===== src/rtl/tt_dpll_pkg.sv =====
// -----------------------------------------------------------------------------
// tt_dpll_pkg
// Shared definitions for the DPLL blocks: lock-detector FSM state encoding and
// the default lock/unlock window thresholds.
// -----------------------------------------------------------------------------
package tt_dpll_pkg;

   // Lock-detector FSM states. The encoding is visible on o_state and in the
   // scan chain, so the numeric values are fixed.
   typedef enum logic [1:0] {
      ST_UNLOCKED  = 2'd0,
      ST_ACQUIRING = 2'd1,
      ST_LOCKED    = 2'd2,
      ST_SLIPPING  = 2'd3
   } lock_state_e;

   // Consecutive clean windows needed to declare lock.
   localparam int LOCK_COUNT_DEF   = 16;
   // Consecutive errored windows needed to drop lock.
   localparam int UNLOCK_COUNT_DEF = 4;
   // Width of the good/bad window counters.
   localparam int LOCK_CNT_W_DEF   = 8;

   // True for the states in which the loop is reported as locked.
   function automatic logic state_is_locked(input lock_state_e st);
      return (st == ST_LOCKED) || (st == ST_SLIPPING);
   endfunction

endpackage : tt_dpll_pkg


===== src/rtl/tt_lock_detector.sv =====
// -----------------------------------------------------------------------------
// tt_lock_detector
// Declares DPLL lock after LOCK_COUNT consecutive clean divided-clock windows
// and drops it after UNLOCK_COUNT consecutive errored windows. A window ends on
// the rising edge of i_clk_div (sampled in the i_clk_gen domain); a window is
// errored if the PFD produced any up/down pulse during it, including on the
// boundary cycle itself.
//
// Ports
//   i_clk_gen      generated DPLL clock (only clock)
//   i_rst_n        asynchronous active-low reset
//   i_clk_div      divided feedback clock, synchronous to i_clk_gen
//   i_up, i_down   PFD pulses; either (or both) marks the window errored
//   i_clear_sticky single-cycle clear of o_lock_lost
//   o_locked       registered lock indicator (LOCKED or SLIPPING)
//   o_lock_lost    sticky: lock was held and then lost
//   o_state        registered FSM state (debug / status)
//   i_scan_en      scan shift enable, suspends all functional updates
//   i_scan_in      scan serial input
//   o_scan_out     scan serial output (= o_lock_lost)
//
// Scan chain, from i_scan_in to o_scan_out:
//   clk_div_q, err_acc, state[1:0], good_cnt[CNT_W-1:0], bad_cnt[CNT_W-1:0],
//   o_locked, o_lock_lost
//
// Legal parameter ranges: LOCK_COUNT 2..255, UNLOCK_COUNT 1..255, and both
// must fit in CNT_W bits.
// -----------------------------------------------------------------------------
module tt_lock_detector
   import tt_dpll_pkg::*;
#(
   parameter int LOCK_COUNT   = LOCK_COUNT_DEF,
   parameter int UNLOCK_COUNT = UNLOCK_COUNT_DEF,
   parameter int CNT_W        = LOCK_CNT_W_DEF
) (
   input  logic       i_clk_gen,
   input  logic       i_rst_n,
   input  logic       i_clk_div,
   input  logic       i_up,
   input  logic       i_down,
   input  logic       i_clear_sticky,
   output logic       o_locked,
   output logic       o_lock_lost,
   output logic [1:0] o_state,
   input  logic       i_scan_en,
   input  logic       i_scan_in,
   output logic       o_scan_out
);

   localparam logic [CNT_W-1:0] CNT_MAX    = '1;
   localparam logic [CNT_W-1:0] LOCK_CMP   = CNT_W'(LOCK_COUNT);
   localparam logic [CNT_W-1:0] UNLOCK_CMP = CNT_W'(UNLOCK_COUNT);

   // ---------------------------------------------------------------------------
   // State
   // ---------------------------------------------------------------------------
   logic              r_clk_div_q;   // i_clk_div delayed one cycle
   logic              r_err_acc;     // any PFD pulse seen earlier in this window
   lock_state_e       r_state;
   logic [CNT_W-1:0]  r_good_cnt;    // consecutive clean windows while acquiring
   logic [CNT_W-1:0]  r_bad_cnt;     // consecutive errored windows while locked
   logic              r_locked;
   logic              r_lock_lost;

   // ---------------------------------------------------------------------------
   // Window decode
   // ---------------------------------------------------------------------------
   logic              w_boundary;
   logic              w_err_now;
   logic              w_win_err;
   logic [CNT_W-1:0]  w_good_inc;
   logic [CNT_W-1:0]  w_bad_inc;

   assign w_boundary = i_clk_div & ~r_clk_div_q;
   // Simultaneous up and down is still an error: the loop is not quiet.
   assign w_err_now  = i_up | i_down;
   // A pulse on the boundary cycle belongs to the window that is closing.
   assign w_win_err  = r_err_acc | w_err_now;

   // Saturating increments; counters park at all-ones instead of wrapping.
   assign w_good_inc = (r_good_cnt == CNT_MAX) ? r_good_cnt : r_good_cnt + 1'b1;
   assign w_bad_inc  = (r_bad_cnt  == CNT_MAX) ? r_bad_cnt  : r_bad_cnt  + 1'b1;

   // ---------------------------------------------------------------------------
   // Sequential logic: scan shift or functional update.
   // Every transition branch also writes r_locked so that the registered lock
   // indicator follows the state on the same edge.
   // ---------------------------------------------------------------------------
   always_ff @(posedge i_clk_gen or negedge i_rst_n) begin
      if (!i_rst_n) begin
         r_clk_div_q <= 1'b0;
         r_err_acc   <= 1'b0;
         r_state     <= ST_UNLOCKED;
         r_good_cnt  <= '0;
         r_bad_cnt   <= '0;
         r_locked    <= 1'b0;
         r_lock_lost <= 1'b0;
      end else if (i_scan_en) begin
         // One-position shift through the whole chain; nothing functional moves.
         r_clk_div_q <= i_scan_in;
         r_err_acc   <= r_clk_div_q;
         r_state     <= lock_state_e'({r_err_acc, r_state[1]});
         r_good_cnt  <= {r_state[0], r_good_cnt[CNT_W-1:1]};
         r_bad_cnt   <= {r_good_cnt[0], r_bad_cnt[CNT_W-1:1]};
         r_locked    <= r_bad_cnt[0];
         r_lock_lost <= r_locked;
      end else begin
         r_clk_div_q <= i_clk_div;

         if (w_boundary) begin
            r_err_acc <= 1'b0;
         end else if (w_err_now) begin
            r_err_acc <= 1'b1;
         end

         // Clear first so that a loss event below overrides it in the same cycle.
         if (i_clear_sticky) begin
            r_lock_lost <= 1'b0;
         end

         if (w_boundary) begin
            case (r_state)
               ST_UNLOCKED: begin
                  if (w_win_err) begin
                     r_good_cnt <= '0;
                  end else begin
                     r_state    <= ST_ACQUIRING;
                     r_good_cnt <= {{(CNT_W-1){1'b0}}, 1'b1};
                  end
                  r_locked <= 1'b0;
               end

               ST_ACQUIRING: begin
                  if (w_win_err) begin
                     r_state    <= ST_UNLOCKED;
                     r_good_cnt <= '0;
                     r_locked   <= 1'b0;
                  end else begin
                     r_good_cnt <= w_good_inc;
                     if (w_good_inc == LOCK_CMP) begin
                        r_state   <= ST_LOCKED;
                        r_bad_cnt <= '0;
                        r_locked  <= 1'b1;
                     end else begin
                        r_locked  <= 1'b0;
                     end
                  end
               end

               ST_LOCKED: begin
                  if (w_win_err) begin
                     if (UNLOCK_COUNT == 1) begin
                        // A single errored window is enough to lose lock.
                        r_state     <= ST_UNLOCKED;
                        r_good_cnt  <= '0;
                        r_bad_cnt   <= '0;
                        r_locked    <= 1'b0;
                        r_lock_lost <= 1'b1;
                     end else begin
                        r_state   <= ST_SLIPPING;
                        r_bad_cnt <= {{(CNT_W-1){1'b0}}, 1'b1};
                        r_locked  <= 1'b1;
                     end
                  end else begin
                     r_locked <= 1'b1;
                  end
               end

               ST_SLIPPING: begin
                  if (w_win_err) begin
                     if (w_bad_inc == UNLOCK_CMP) begin
                        r_state     <= ST_UNLOCKED;
                        r_good_cnt  <= '0;
                        r_bad_cnt   <= '0;
                        r_locked    <= 1'b0;
                        r_lock_lost <= 1'b1;
                     end else begin
                        r_bad_cnt <= w_bad_inc;
                        r_locked  <= 1'b1;
                     end
                  end else begin
                     // One clean window restores full lock.
                     r_state   <= ST_LOCKED;
                     r_bad_cnt <= '0;
                     r_locked  <= 1'b1;
                  end
               end

               default: begin
                  r_state  <= ST_UNLOCKED;
                  r_locked <= 1'b0;
               end
            endcase
         end else begin
            // Keeps o_locked consistent with the state even after a scan load.
            r_locked <= state_is_locked(r_state);
         end
      end
   end

   // ---------------------------------------------------------------------------
   // Outputs
   // ---------------------------------------------------------------------------
   assign o_locked    = r_locked;
   assign o_lock_lost = r_lock_lost;
   assign o_state     = r_state;
   assign o_scan_out  = r_lock_lost;

endmodule : tt_lock_detector


===== config.mk =====
export PLATFORM = asap7
export DESIGN_NAME = tt_lock_detector
export DESIGN_NICKNAME = d
export VERILOG_FILES = /design/src/rtl/tt_dpll_pkg.sv /design/src/rtl/tt_lock_detector.sv
export SDC_FILE = /design/constraint.sdc
export NUM_CORES = 1
export LEC_CHECK = 0
export BUFFER_PORTS_ARGS = -buffer_cell BUFx4_ASAP7_75t_R
export CAP_MARGIN = 25
export CORE_MARGIN = 1
export CORE_UTILIZATION = 50
export CORNER = BC
export DETAILED_ROUTE_END_ITERATION = 12
export GPL_ROUTABILITY_DRIVEN = 0
export PLACE_DENSITY = 0.72
export SYNTH_ARGS = -nofsm -noshare
export SYNTH_HDL_FRONTEND = slang
export SYNTH_SLANG_ARGS = --single-unit
export TNS_END_PERCENT = 5

===== constraint.sdc =====
# times in ps, capacitances in fF
create_clock -name i_clk_gen -period 220 [get_ports i_clk_gen]
set_input_delay 44 -clock i_clk_gen [delete_from_list [all_inputs] [get_ports i_clk_gen]]
set_output_delay 44 -clock i_clk_gen [all_outputs]
set_load 5 [all_outputs]

Word-level counts from Yosys, hierarchy flattened:

Index checks and enable logic that the tools add are counted.

* $add $sub $neg: 2
* eq/ne operators: 15
* muxes and demuxes: 43
* bitwise logic cells: 4
* reduce and logical (&&, ||, !) cells: 9

Operators by type and width (count)
* 8-bit 2-to-1 mux: 14
* 8-bit one-hot mux with 3 select lines: 2
* 3-bit inequality test, second input constant: 6
* 1-bit 2-to-1 mux: 17
* 8-bit by 1-bit adder with 8-bit output, second input constant: 2
* 8-bit == test, second input constant: 2
* 2-bit 2-to-1 mux: 8
* 5-bit AND reduction: 2
* 8-bit by 3-bit == test with 1-bit output, second input constant: 1
* 8-bit by 5-bit == test with 1-bit output, second input constant: 1
* 4-bit inequality test, second input constant: 2
* 2-bit one-hot mux with 4 select lines: 1
* 4-bit nonzero test: 2
* 2-bit == test, second input constant: 2
* 1-bit one-hot mux with 4 select lines: 1
* 4-bit AND reduction: 1
* 3-bit nonzero test: 1
* 2-bit by 1-bit == test with 1-bit output, second input constant: 1
* 2-bit zero test: 1
* 1-bit OR: 2
* 2-bit nonzero test: 1
* 1-bit AND: 1
* 1-bit logical OR: 1
* 1-bit inverter: 1

* register bits after elaboration: 22
* word-level logic and storage cells: 80

Longest topological paths before layout:

Gate-level depths: netlist (run 1).

* word-level depth: 8
* gate-level depth with buffers: 7
* mapped depth without buffers: 5

Worst setup path after synthesis (run 1):

No wires, ideal clock.

* kind: reg-to-reg
* start: register r_good_cnt[1]
* end: register r_bad_cnt[6]
* data arrival time: 209.5 ps
* required time: 205.2 ps
* slack: -4.4 ps
* cell stages (with the launch flop): 8
* cells stage by stage: DFFASRHQNx1 BUFx6f OR4x1 OR5x1 OA211x2 BUFx6f NOR2x2 AO221x2

* word-level cells in the longest chain between the ends: 5

RTL lines
* start, declared: line tt_lock_detector.sv:60 `logic [CNT_W-1:0] r_good_cnt;`
* start signal, assigned: line tt_lock_detector.sv:103 `r_good_cnt <= {r_state[0], r_good_cnt[CNT_W-1:1]};`
* start signal, assigned: line tt_lock_detector.sv:128 `r_good_cnt <= {{(CNT_W-1){1'b0}}, 1'b1};`
* start signal, assigned: line tt_lock_detector.sv:139 `r_good_cnt <= w_good_inc;`
* 8-bit by 1-bit adder with 8-bit output / 8-bit == test (equally long branches): line tt_lock_detector.sv:81 `assign w_good_inc = (r_good_cnt == CNT_MAX) ? r_good_cnt : r_good_cnt + 1'b1;`
* 8-bit 2-to-1 mux *: line tt_lock_detector.sv:81
* 8-bit by 5-bit == test with 1-bit output *: line tt_lock_detector.sv:140 `if (w_good_inc == LOCK_CMP) begin`
* 3-bit inequality test (no source line) *
* 5-bit AND reduction (no source line) *
* end signal, assigned: line tt_lock_detector.sv:104 `r_bad_cnt <= {r_good_cnt[0], r_bad_cnt[CNT_W-1:1]};`
* end signal, assigned: line tt_lock_detector.sv:161 `r_bad_cnt <= {{(CNT_W-1){1'b0}}, 1'b1};`
* end signal, assigned: line tt_lock_detector.sv:178 `r_bad_cnt <= w_bad_inc;`
* end, declared: line tt_lock_detector.sv:61 `logic [CNT_W-1:0] r_bad_cnt;`

Mark *: on every way between the ends. The rest lies on a longest branch, timed or not.
A chain may end at the register's enable or synchronous reset.

Final worst setup path (run 1):

* start: register r_good_cnt[2]
* end: register r_bad_cnt[6]

The elaborated chain is that of the path after synthesis.

==> results of run 1 <==
[Yosys cell counts, drive strengths merged, types with 3 or more instances]
library cell  number  share of area, %
AOI21              7               3.2
AND4               8               3.2
DFFASRHQN         22                32
AOI211             3               2.0
OR4                4               1.6
BUF               20               6.7
AOI22              6               3.4
OR5                4               1.8
AND3               8               2.7
OA22               8               4.5
NAND2              4               1.4
XNOR2              3               1.9
AO21              18               6.1
OR3               13               4.4
OA21              15               5.9
NOR2              13               4.6
AO221              4               2.3
OR2                7               2.4
INV               19               3.2
AND2               4               1.4
[power groups by stage]
stage	Combinational, mW	Sequential, mW	Clock, mW
global route	0.574	0.286	0.0689
CTS	0.544	0.281	0.0659
global placement	0.542	0.285	0
floorplan	0.452	0.270	0
detailed placement	0.543	0.286	0
finish	0.551	0.282	0.0643
[worst paths after layout]
path | startpoint | endpoint | slack, ps | cells past startpoint
max | r_good_cnt[2] | r_bad_cnt[6] | 2 | 5
min | i_rst_n | r_good_cnt[6] | 10 | 1
max reg2reg | r_good_cnt[2] | r_bad_cnt[6] | 2 | 5
min reg2reg | o_locked | o_lock_lost | 48 | 2
max in group asynchronous | i_rst_n | r_bad_cnt[6] | 197 | 1
min in group i_clk_gen | i_clk_div | r_clk_div_q | 26 | 2
[sequential cells by signal (all words and copies together), names as in the netlist]
register     cells
r_clk_div_q      1
o_locked         1
o_lock_lost      1
o_state          2
r_err_acc        1
r_bad_cnt        8
r_good_cnt       8
[layout make-up]
type / count / share of cell area, %
Sequential cell: 22 / 27.5
Clock buffer: 3 / 0.720
Timing Repair Buffer: 39 / 11.8
Tap cell: 52 / 4.99
Inverter: 19 / 2.74
Multi-Input combinational cell: 139 / 49.1
Tie cell: 22 / 3.17
[worst max-delay path: cells and delay by family (launching register included)]
family          cells  cell delay (ps)
flops               1               55
simple gates        3               85
compound gates      2               63
[metal layers]
layer	track usage, %	up-vias	part of all wire [%]	wire, µm
M6	0	0	0	0
M7	0	-	0	0
M2	19.2	1134	40	207
M4	1.57	9	10	52
M3	14.9	133	48	252
M5	1.69	0	1.5	8
M1	-	789	-	-
[kinds of logic after synthesis]
group | synth area share (%)
buffers and inverters | 9.92
AND/OR/NAND/NOR | 26.1
flip-flops | 32.2
XOR/XNOR | 1.86
other | 0.169
AO/OA/AOI/OAI | 29.7
==> impl_metrics.env, run 1 <==
export IMPL_clkTransAtPathRegs_ps=28
export IMPL_relSlewSlack_pct=83.0
export IMPL_dr_first_iter_drc_count=62
export IMPL_final_util_pct=60.7
export IMPL_dieArea_um2=84.5
export IMPL_yosysWarnings=1
export IMPL_clk_latency_ps=36
export IMPL_post_route_period_util_pct=99.1
export IMPL_seqPwrFrac_pct=31.4
export IMPL_cp_arrival_ps=241
export IMPL_core_um2=50.0
export IMPL_post_place_ws_ps=7.07
export IMPL_setup_viol=0
export IMPL_cts_htree_levels=1
export IMPL_num_vias=2065
export IMPL_core_rowCount=26
export IMPL_ys_ff_latch=22
export IMPL_diodes=0
export IMPL_p_sw_share_pct=41.8
export IMPL_cts_made_buffers=3
export IMPL_cp_required_ps=243
export IMPL_p_leak_nw=15.5
export IMPL_powerDensity_nw_per_um2=29500
export IMPL_initial_core_util_pct=51.7
export IMPL_dpl_instance_area_um2=30.0
export IMPL_hold_viol=0
export IMPL_layout_commonest_cell="BUFx3"
export IMPL_fin_skew_ps=3.38
export IMPL_grt_max_degree=23
export IMPL_cts_setup_buffers=0
export IMPL_setup_tns_final_ps=0
export IMPL_start_kind="flip-flop"
export IMPL_placed_cells=291
export IMPL_end_kind="flip-flop"
export IMPL_post_route_drc_count=0
export IMPL_drive_above_1_share_pct=34.0
export IMPL_multi_input_area_um2=14.9
export IMPL_path_cells="OR4x1 > OR5x1 > OA211x2 > NOR2x2 > AO221x2"
export IMPL_max_cap_violations=0
export IMPL_clock_sinks=22
export IMPL_vdd_drop_max_uv=4410
export IMPL_dpl_hpwl_um=396
export IMPL_fmax_ghz=4.59
export IMPL_gr_total_overflow=0
export IMPL_power_switching_uw=375
export IMPL_fillers=288
export IMPL_total_power_uw=897
export IMPL_cts_hold_buf=0
export IMPL_min_period_ps=218
export IMPL_dominantRegCellSynth="DFFASRHQNx1"
export IMPL_cts_root_buf="BUFx2"
export IMPL_p_clk_share_pct=7.2
export IMPL_num_io_pins=13
export IMPL_final_cell_mix="BUFx3, DFFASRHQNx1, TIEHIx1, INVx1, AO21x1"
export IMPL_hp_class="input pin to async pin"
export IMPL_cts_buffer_depth=2
export IMPL_syn_avg_cell_area_um2=0.129
export IMPL_comb_power_share_pct=61.5
export IMPL_crit_path_max_fanout=9
export IMPL_routed_wl_um=520
export IMPL_register_area_um2=8.34
export IMPL_die_w_um=9.19
export IMPL_cts_resized=0
export IMPL_grt_usage_pct=7.71
export IMPL_viasPerCell=6.98
export IMPL_p_int_uw=522
export IMPL_ys_async_sr_fraction_pct=100
export IMPL_stdcell_area_um2=30.4
export IMPL_nets=254
export IMPL_worst_slew_pin_slew_ps=54.5
export IMPL_portBuffers=12
export IMPL_path_class="flip-flop to flip-flop"
export IMPL_finalNonFillerCells=296
export IMPL_grt_pass1_wl_um=859
export IMPL_grt_pass1_vias=1846
export IMPL_area_growth_pct=17.4
export IMPL_syn_inst=201
export IMPL_drtPass1Iterations=4
export IMPL_outcome="completed"
export IMPL_slowest_stage="DFFASRHQNx1"
export IMPL_syn_area_um2=25.9
export IMPL_ys_seq_area_share_pct=32.2
export IMPL_antenna_left=0
export IMPL_hold_ws_ps=10.4
export IMPL_die_h_um=9.19
export IMPL_wl_per_cell_um=1.76
export IMPL_tritoncts="built"
export IMPL_slew_violations=0
export IMPL_setup_slack_ps=1.92
export IMPL_critical_path_max_stage_delay_ps=55
export IMPL_synthDistinctLibCells=33
No activity file was read; power rests on OpenSTA's default activity.
==> run 2: changes to the inputs <==
MAX_ROUTING_LAYER = M5   (was not set)
==> run 2 against run 1 <==
Against the previous run:
- clock power fell by 0.6%
- sequential power barely moved
- clock-buffer cell count did not move
- highest routed layer unchanged
- design area fell by 0.19%
- critical path type unchanged
- first-iteration DRC count fell by 4.8%
- non-clock buffer count fell by 2
- clock skew rose by 0.27 ps
- hold slack got worse by 1.0 ps
- power fell by 0.38%
==> impl_metrics.env, run 2 (synthesis results as in run 1) <==
export IMPL_outcome="completed"
export IMPL_clock_sinks=22
export IMPL_drt_m2_wl_um=219
export IMPL_path_class="flip-flop to flip-flop"
export IMPL_m3_length_um=242
export IMPL_dr_first_iter_drc_count=59
export IMPL_cts_buffer_depth=2
export IMPL_dieArea_um2=84.5
export IMPL_grt_pass1_vias=1817
export IMPL_p_leak_nw=15.3
export IMPL_setup_tns_final_ps=0
export IMPL_clk_latency_ps=36
export IMPL_nets=253
export IMPL_register_area_um2=8.34
export IMPL_vdd_drop_max_uv=4610
export IMPL_m4_length_um=47
export IMPL_die_w_um=9.19
export IMPL_critical_path_max_stage_delay_ps=57
export IMPL_fmax_ghz=4.61
export IMPL_cts_setup_buffers=0
export IMPL_start_kind="flip-flop"
export IMPL_slowest_stage="DFFASRHQNx1"
export IMPL_drive_above_1_share_pct=33.7
export IMPL_antenna_left=0
export IMPL_drtPass1Iterations=4
export IMPL_gr_total_overflow=0
export IMPL_path_cells="OR4x1 > OR5x1 > OA211x2 > NOR2x2 > AO221x2"
export IMPL_hold_viol=0
export IMPL_core_rowCount=26
export IMPL_final_cell_mix="BUFx3, DFFASRHQNx1, TIEHIx1, INVx1, AO21x1"
export IMPL_crit_path_max_fanout=6
export IMPL_end_kind="flip-flop"
export IMPL_fillers=283
export IMPL_cts_made_buffers=3
export IMPL_grt_usage_pct=9.98
export IMPL_area_growth_pct=17.2
export IMPL_cts_htree_levels=1
export IMPL_powerDensity_nw_per_um2=29500
export IMPL_cts_hold_buf=0
export IMPL_num_vias=2054
export IMPL_dpl_hpwl_um=393
export IMPL_post_route_drc_count=0
export IMPL_post_route_period_util_pct=98.5
export IMPL_multi_input_area_um2=15.0
export IMPL_rsz0062_at_grt="no"
export IMPL_viasPerCell=6.96
export IMPL_num_io_pins=13
export IMPL_portBuffers=12
export IMPL_diodes=0
export IMPL_grt_pass1_wl_um=855
export IMPL_relSlewSlack_pct=83.0
export IMPL_worst_slew_pin_slew_ps=54.3
export IMPL_tritoncts="built"
export IMPL_layout_commonest_cell="BUFx3"
export IMPL_cts_root_buf="BUFx2"
export IMPL_setup_viol=0
export IMPL_cp_arrival_ps=240
export IMPL_max_cap_violations=0
export IMPL_core_um2=50.0
export IMPL_slew_violations=0
export IMPL_routed_wl_um=517
export IMPL_initial_core_util_pct=51.7
export IMPL_final_util_pct=60.6
export IMPL_die_h_um=9.19
export IMPL_clkTransAtPathRegs_ps=28
export IMPL_cts_resized=0
export IMPL_cp_required_ps=243
export IMPL_wl_per_cell_um=1.75
export IMPL_grt_max_degree=23
export IMPL_hold_ws_ps=9.41
export IMPL_fin_skew_ps=3.64
export IMPL_hp_class="input pin to async pin"
export IMPL_min_period_ps=217
[run 2: cell type report]
| type | instances | share of cell area (%) |
|---|---|---|
| multi-input combinational | 140 | 49.6 |
| sequential | 22 | 27.5 |
| timing repair buffer | 37 | 11.3 |
| tap | 52 | 5.00 |
| tie | 22 | 3.17 |
| inverter | 19 | 2.74 |
| clock buffer | 3 | 0.722 |
[run 2: final timing paths]
kind	cells past startpoint	end	from	slack (ps)
worst max-delay path	5	r_bad_cnt[6]	r_good_cnt[2]	3
min in group i_clk_gen	2	r_clk_div_q	i_clk_div	26
max in group asynchronous	1	r_bad_cnt[6]	i_rst_n	195
worst min-delay path	1	r_good_cnt[6]	i_rst_n	9
worst max register to register	5	r_bad_cnt[6]	r_good_cnt[2]	3
worst min register to register	1	r_bad_cnt[1]	r_bad_cnt[1]	48
[run 2: report_power, final]
part / internal (mW) / total [mW] / switching [mW]
sequential: 0.221 / 0.281 / 0.0609
clock: 0.0188 / 0.0639 / 0.0452
combinational: 0.280 / 0.549 / 0.268
[run 2: critical path, delay by kind of cell (launching register included)]
family | cells | cell delay (ps)
simple gates | 3 | 87
compound gates | 2 | 59
flops | 1 | 57
[run 2: stage by stage]
step	power [mW]	worst slack [ps]	cells	cell area [µm²]
3_3_place_gp	0.827	10.0	291	30.0
6_report	0.894	3.19	295	30.3
2_1_floorplan	0.722	1.45	222	26.8
4_1_cts	0.890	3.79	294	30.2
3_5_place_dp	0.827	8.07	291	30.0
5_1_grt	0.925	0.588	295	30.3
[run 2: metal layers]
layer | GRT usage, % | share of wire, % | vias up
M3 | 14.1 | 47 | 127
M4 | 1.24 | 9.1 | 9
M7 | - | 0 | -
M6 | - | 0 | 0
M1 | - | - | 790
M2 | 20.3 | 42 | 1128
M5 | 1.74 | 1.5 | 0
==> run 3: changes to the inputs <==
SETUP_SLACK_MARGIN = 40.0   (was not set)
==> run 3 against run 2 <==
Against the previous run:
- clock skew down 0.49 ps
- sequential share of layout area down 0.11 points
- clock-buffer cell count unchanged
- design area up 0.38%
- sequential power about the same
==> impl_metrics.env, run 3 (synthesis results as in run 1) <==
export IMPL_layout_commonest_cell="BUFx3"
export IMPL_relSlewSlack_pct=79.4
export IMPL_path_cells="OR4x1 > OR5x1 > OA211x2 > NOR2x2 > AO221x2"
export IMPL_power_switching_uw=378
export IMPL_seqPwrFrac_pct=31.0
export IMPL_critical_path_max_stage_delay_ps=52
export IMPL_comb_power_share_pct=61.7
export IMPL_end_kind="flip-flop"
export IMPL_cts_made_buffers=3
export IMPL_drive_above_1_share_pct=34.2
export IMPL_clock_sinks=22
export IMPL_drtPass1Iterations=4
export IMPL_tritoncts="built"
export IMPL_post_place_ws_ps=5.62
export IMPL_vdd_drop_max_uv=5310
export IMPL_setup_tns_final_ps=0
export IMPL_hold_viol=0
export IMPL_area_growth_pct=17.6
export IMPL_hp_class="input pin to async pin"
export IMPL_final_cell_mix="BUFx3, DFFASRHQNx1, TIEHIx1, INVx1, AO21x1"
export IMPL_r2r_setup_slack_ps=7
export IMPL_cp_arrival_ps=236
export IMPL_p_clk_share_pct=7.2
export IMPL_path_class="flip-flop to flip-flop"
export IMPL_fmax_ghz=4.69
export IMPL_setup_viol=0
export IMPL_dr_first_iter_drc_count=57
export IMPL_cts_root_buf="BUFx2"
export IMPL_min_period_ps=213
export IMPL_grt_pass1_vias=1841
export IMPL_die_h_um=9.19
export IMPL_cts_htree_levels=1
export IMPL_start_kind="flip-flop"
export IMPL_antenna_left=0
export IMPL_worst_slew_pin_slew_ps=65.9
export IMPL_dpl_hpwl_um=393
export IMPL_dieArea_um2=84.5
export IMPL_rsz0062_at_grt="yes"
export IMPL_grt_pass1_wl_um=840
export IMPL_core_um2=50.0
export IMPL_clk_latency_ps=36
export IMPL_p_sw_share_pct=42.0
export IMPL_grt_usage_pct=9.73
export IMPL_hold_ws_ps=9.51
export IMPL_num_io_pins=13
export IMPL_p_int_uw=522
export IMPL_initial_core_util_pct=51.7
export IMPL_slew_violations=0
export IMPL_grt_max_degree=23
export IMPL_outcome="completed"
export IMPL_powerDensity_nw_per_um2=29600
export IMPL_setup_slack_ps=6.64
export IMPL_slowest_stage="DFFASRHQNx1"
export IMPL_max_cap_violations=0
export IMPL_fin_skew_ps=3.15
export IMPL_core_rowCount=26
export IMPL_crit_path_max_fanout=5
export IMPL_viasPerCell=6.87
export IMPL_post_route_period_util_pct=97.0
export IMPL_cts_buffer_depth=2
export IMPL_routed_wl_um=522
export IMPL_critPathTopFamily="simple AND/OR/NAND/NOR gates"
export IMPL_num_vias=2028
export IMPL_r2r_end="r_bad_cnt[6]"
export IMPL_cp_required_ps=243
export IMPL_rr_startpoint="r_good_cnt[2]"
export IMPL_diodes=0
export IMPL_nets=253
export IMPL_cp_num_buf_inv=0
export IMPL_post_route_drc_count=0
export IMPL_die_w_um=9.19
export IMPL_clkTransAtPathRegs_ps=28
export IMPL_p_leak_nw=15.5
export IMPL_portBuffers=12
export IMPL_wl_per_cell_um=1.77
export IMPL_rr_worst_depth=5
export IMPL_cts_hold_buf=0
export IMPL_gr_total_overflow=0
==> run 3: cell count changes in the layout (fill, tap and decap cells not counted) <==
| cell | change |
|---|---|
| BUFx3 | -1 |
| BUFx6f | +1 |
| NAND2x1 | -1 |
| NAND2x2 | +1 |
==> run 3: per-layer routing <==
metal  wire, µm  share of wire (%)  track usage, %
M7            0                  0               -
M5            6                1.1            1.34
M6            0                  0               -
M4           52                 10            1.14
M3          266                 51            15.5
M2          197                 38            18.1
==> run 3: cell type report <==
cell class / count / area (µm²)
Multi-Input combinational cell: 140 / 15.1
Sequential cell: 22 / 8.34
Clock buffer: 3 / 0.219
Inverter: 19 / 0.831
Timing Repair Buffer: 37 / 3.47
Tap cell: 52 / 1.52
Tie cell: 22 / 0.962
Fill cell: 282 / 19.6
==> run 3: stage by stage <==
step                      instance area (µm²)  total power [mW]  utilization (%)  cells
after global routing                     30.4             0.928             60.8    295
after detailed placement                 29.9             0.826             59.7    289
final                                    30.4             0.900             60.8    295
after global placement                   29.9             0.822             59.7    289
after CTS                                30.2             0.895             60.4    293
after floorplan                          26.8             0.725                -    222
==> run 3: power groups by stage <==
stage               Sequential, mW  Combinational [mW]  Clock (mW)
floorplan                    0.270               0.454           0
global placement             0.285               0.537           0
detailed placement           0.287               0.539           0
CTS                          0.278               0.552      0.0651
global route                 0.284               0.577      0.0677
finish                       0.279               0.556      0.0652
==> run 3: how the worst max path moves through the flow <==
stage	start	to	slack [ps]	cells after the start
final	r_good_cnt[2]	r_bad_cnt[6]	7	5
after global routing	r_good_cnt[2]	r_bad_cnt[2]	3	5
after CTS	r_good_cnt[2]	r_bad_cnt[6]	8	5
after detailed placement	r_bad_cnt[1]	r_good_cnt[4]	6	5
after global placement	r_bad_cnt[1]	r_good_cnt[4]	9	5
after floorplan	r_good_cnt[0]	r_bad_cnt[6]	5	7
==> run 3: repair_timing <==
action                                 4_1_cts  5_1_grt
cloned                                       0        1
gates resized for setup                      1        0
pin swaps                                    0        7
setup buffers                                1        1
endpoints found under the hold margin        0        0
setup endpoints to repair                   22       22
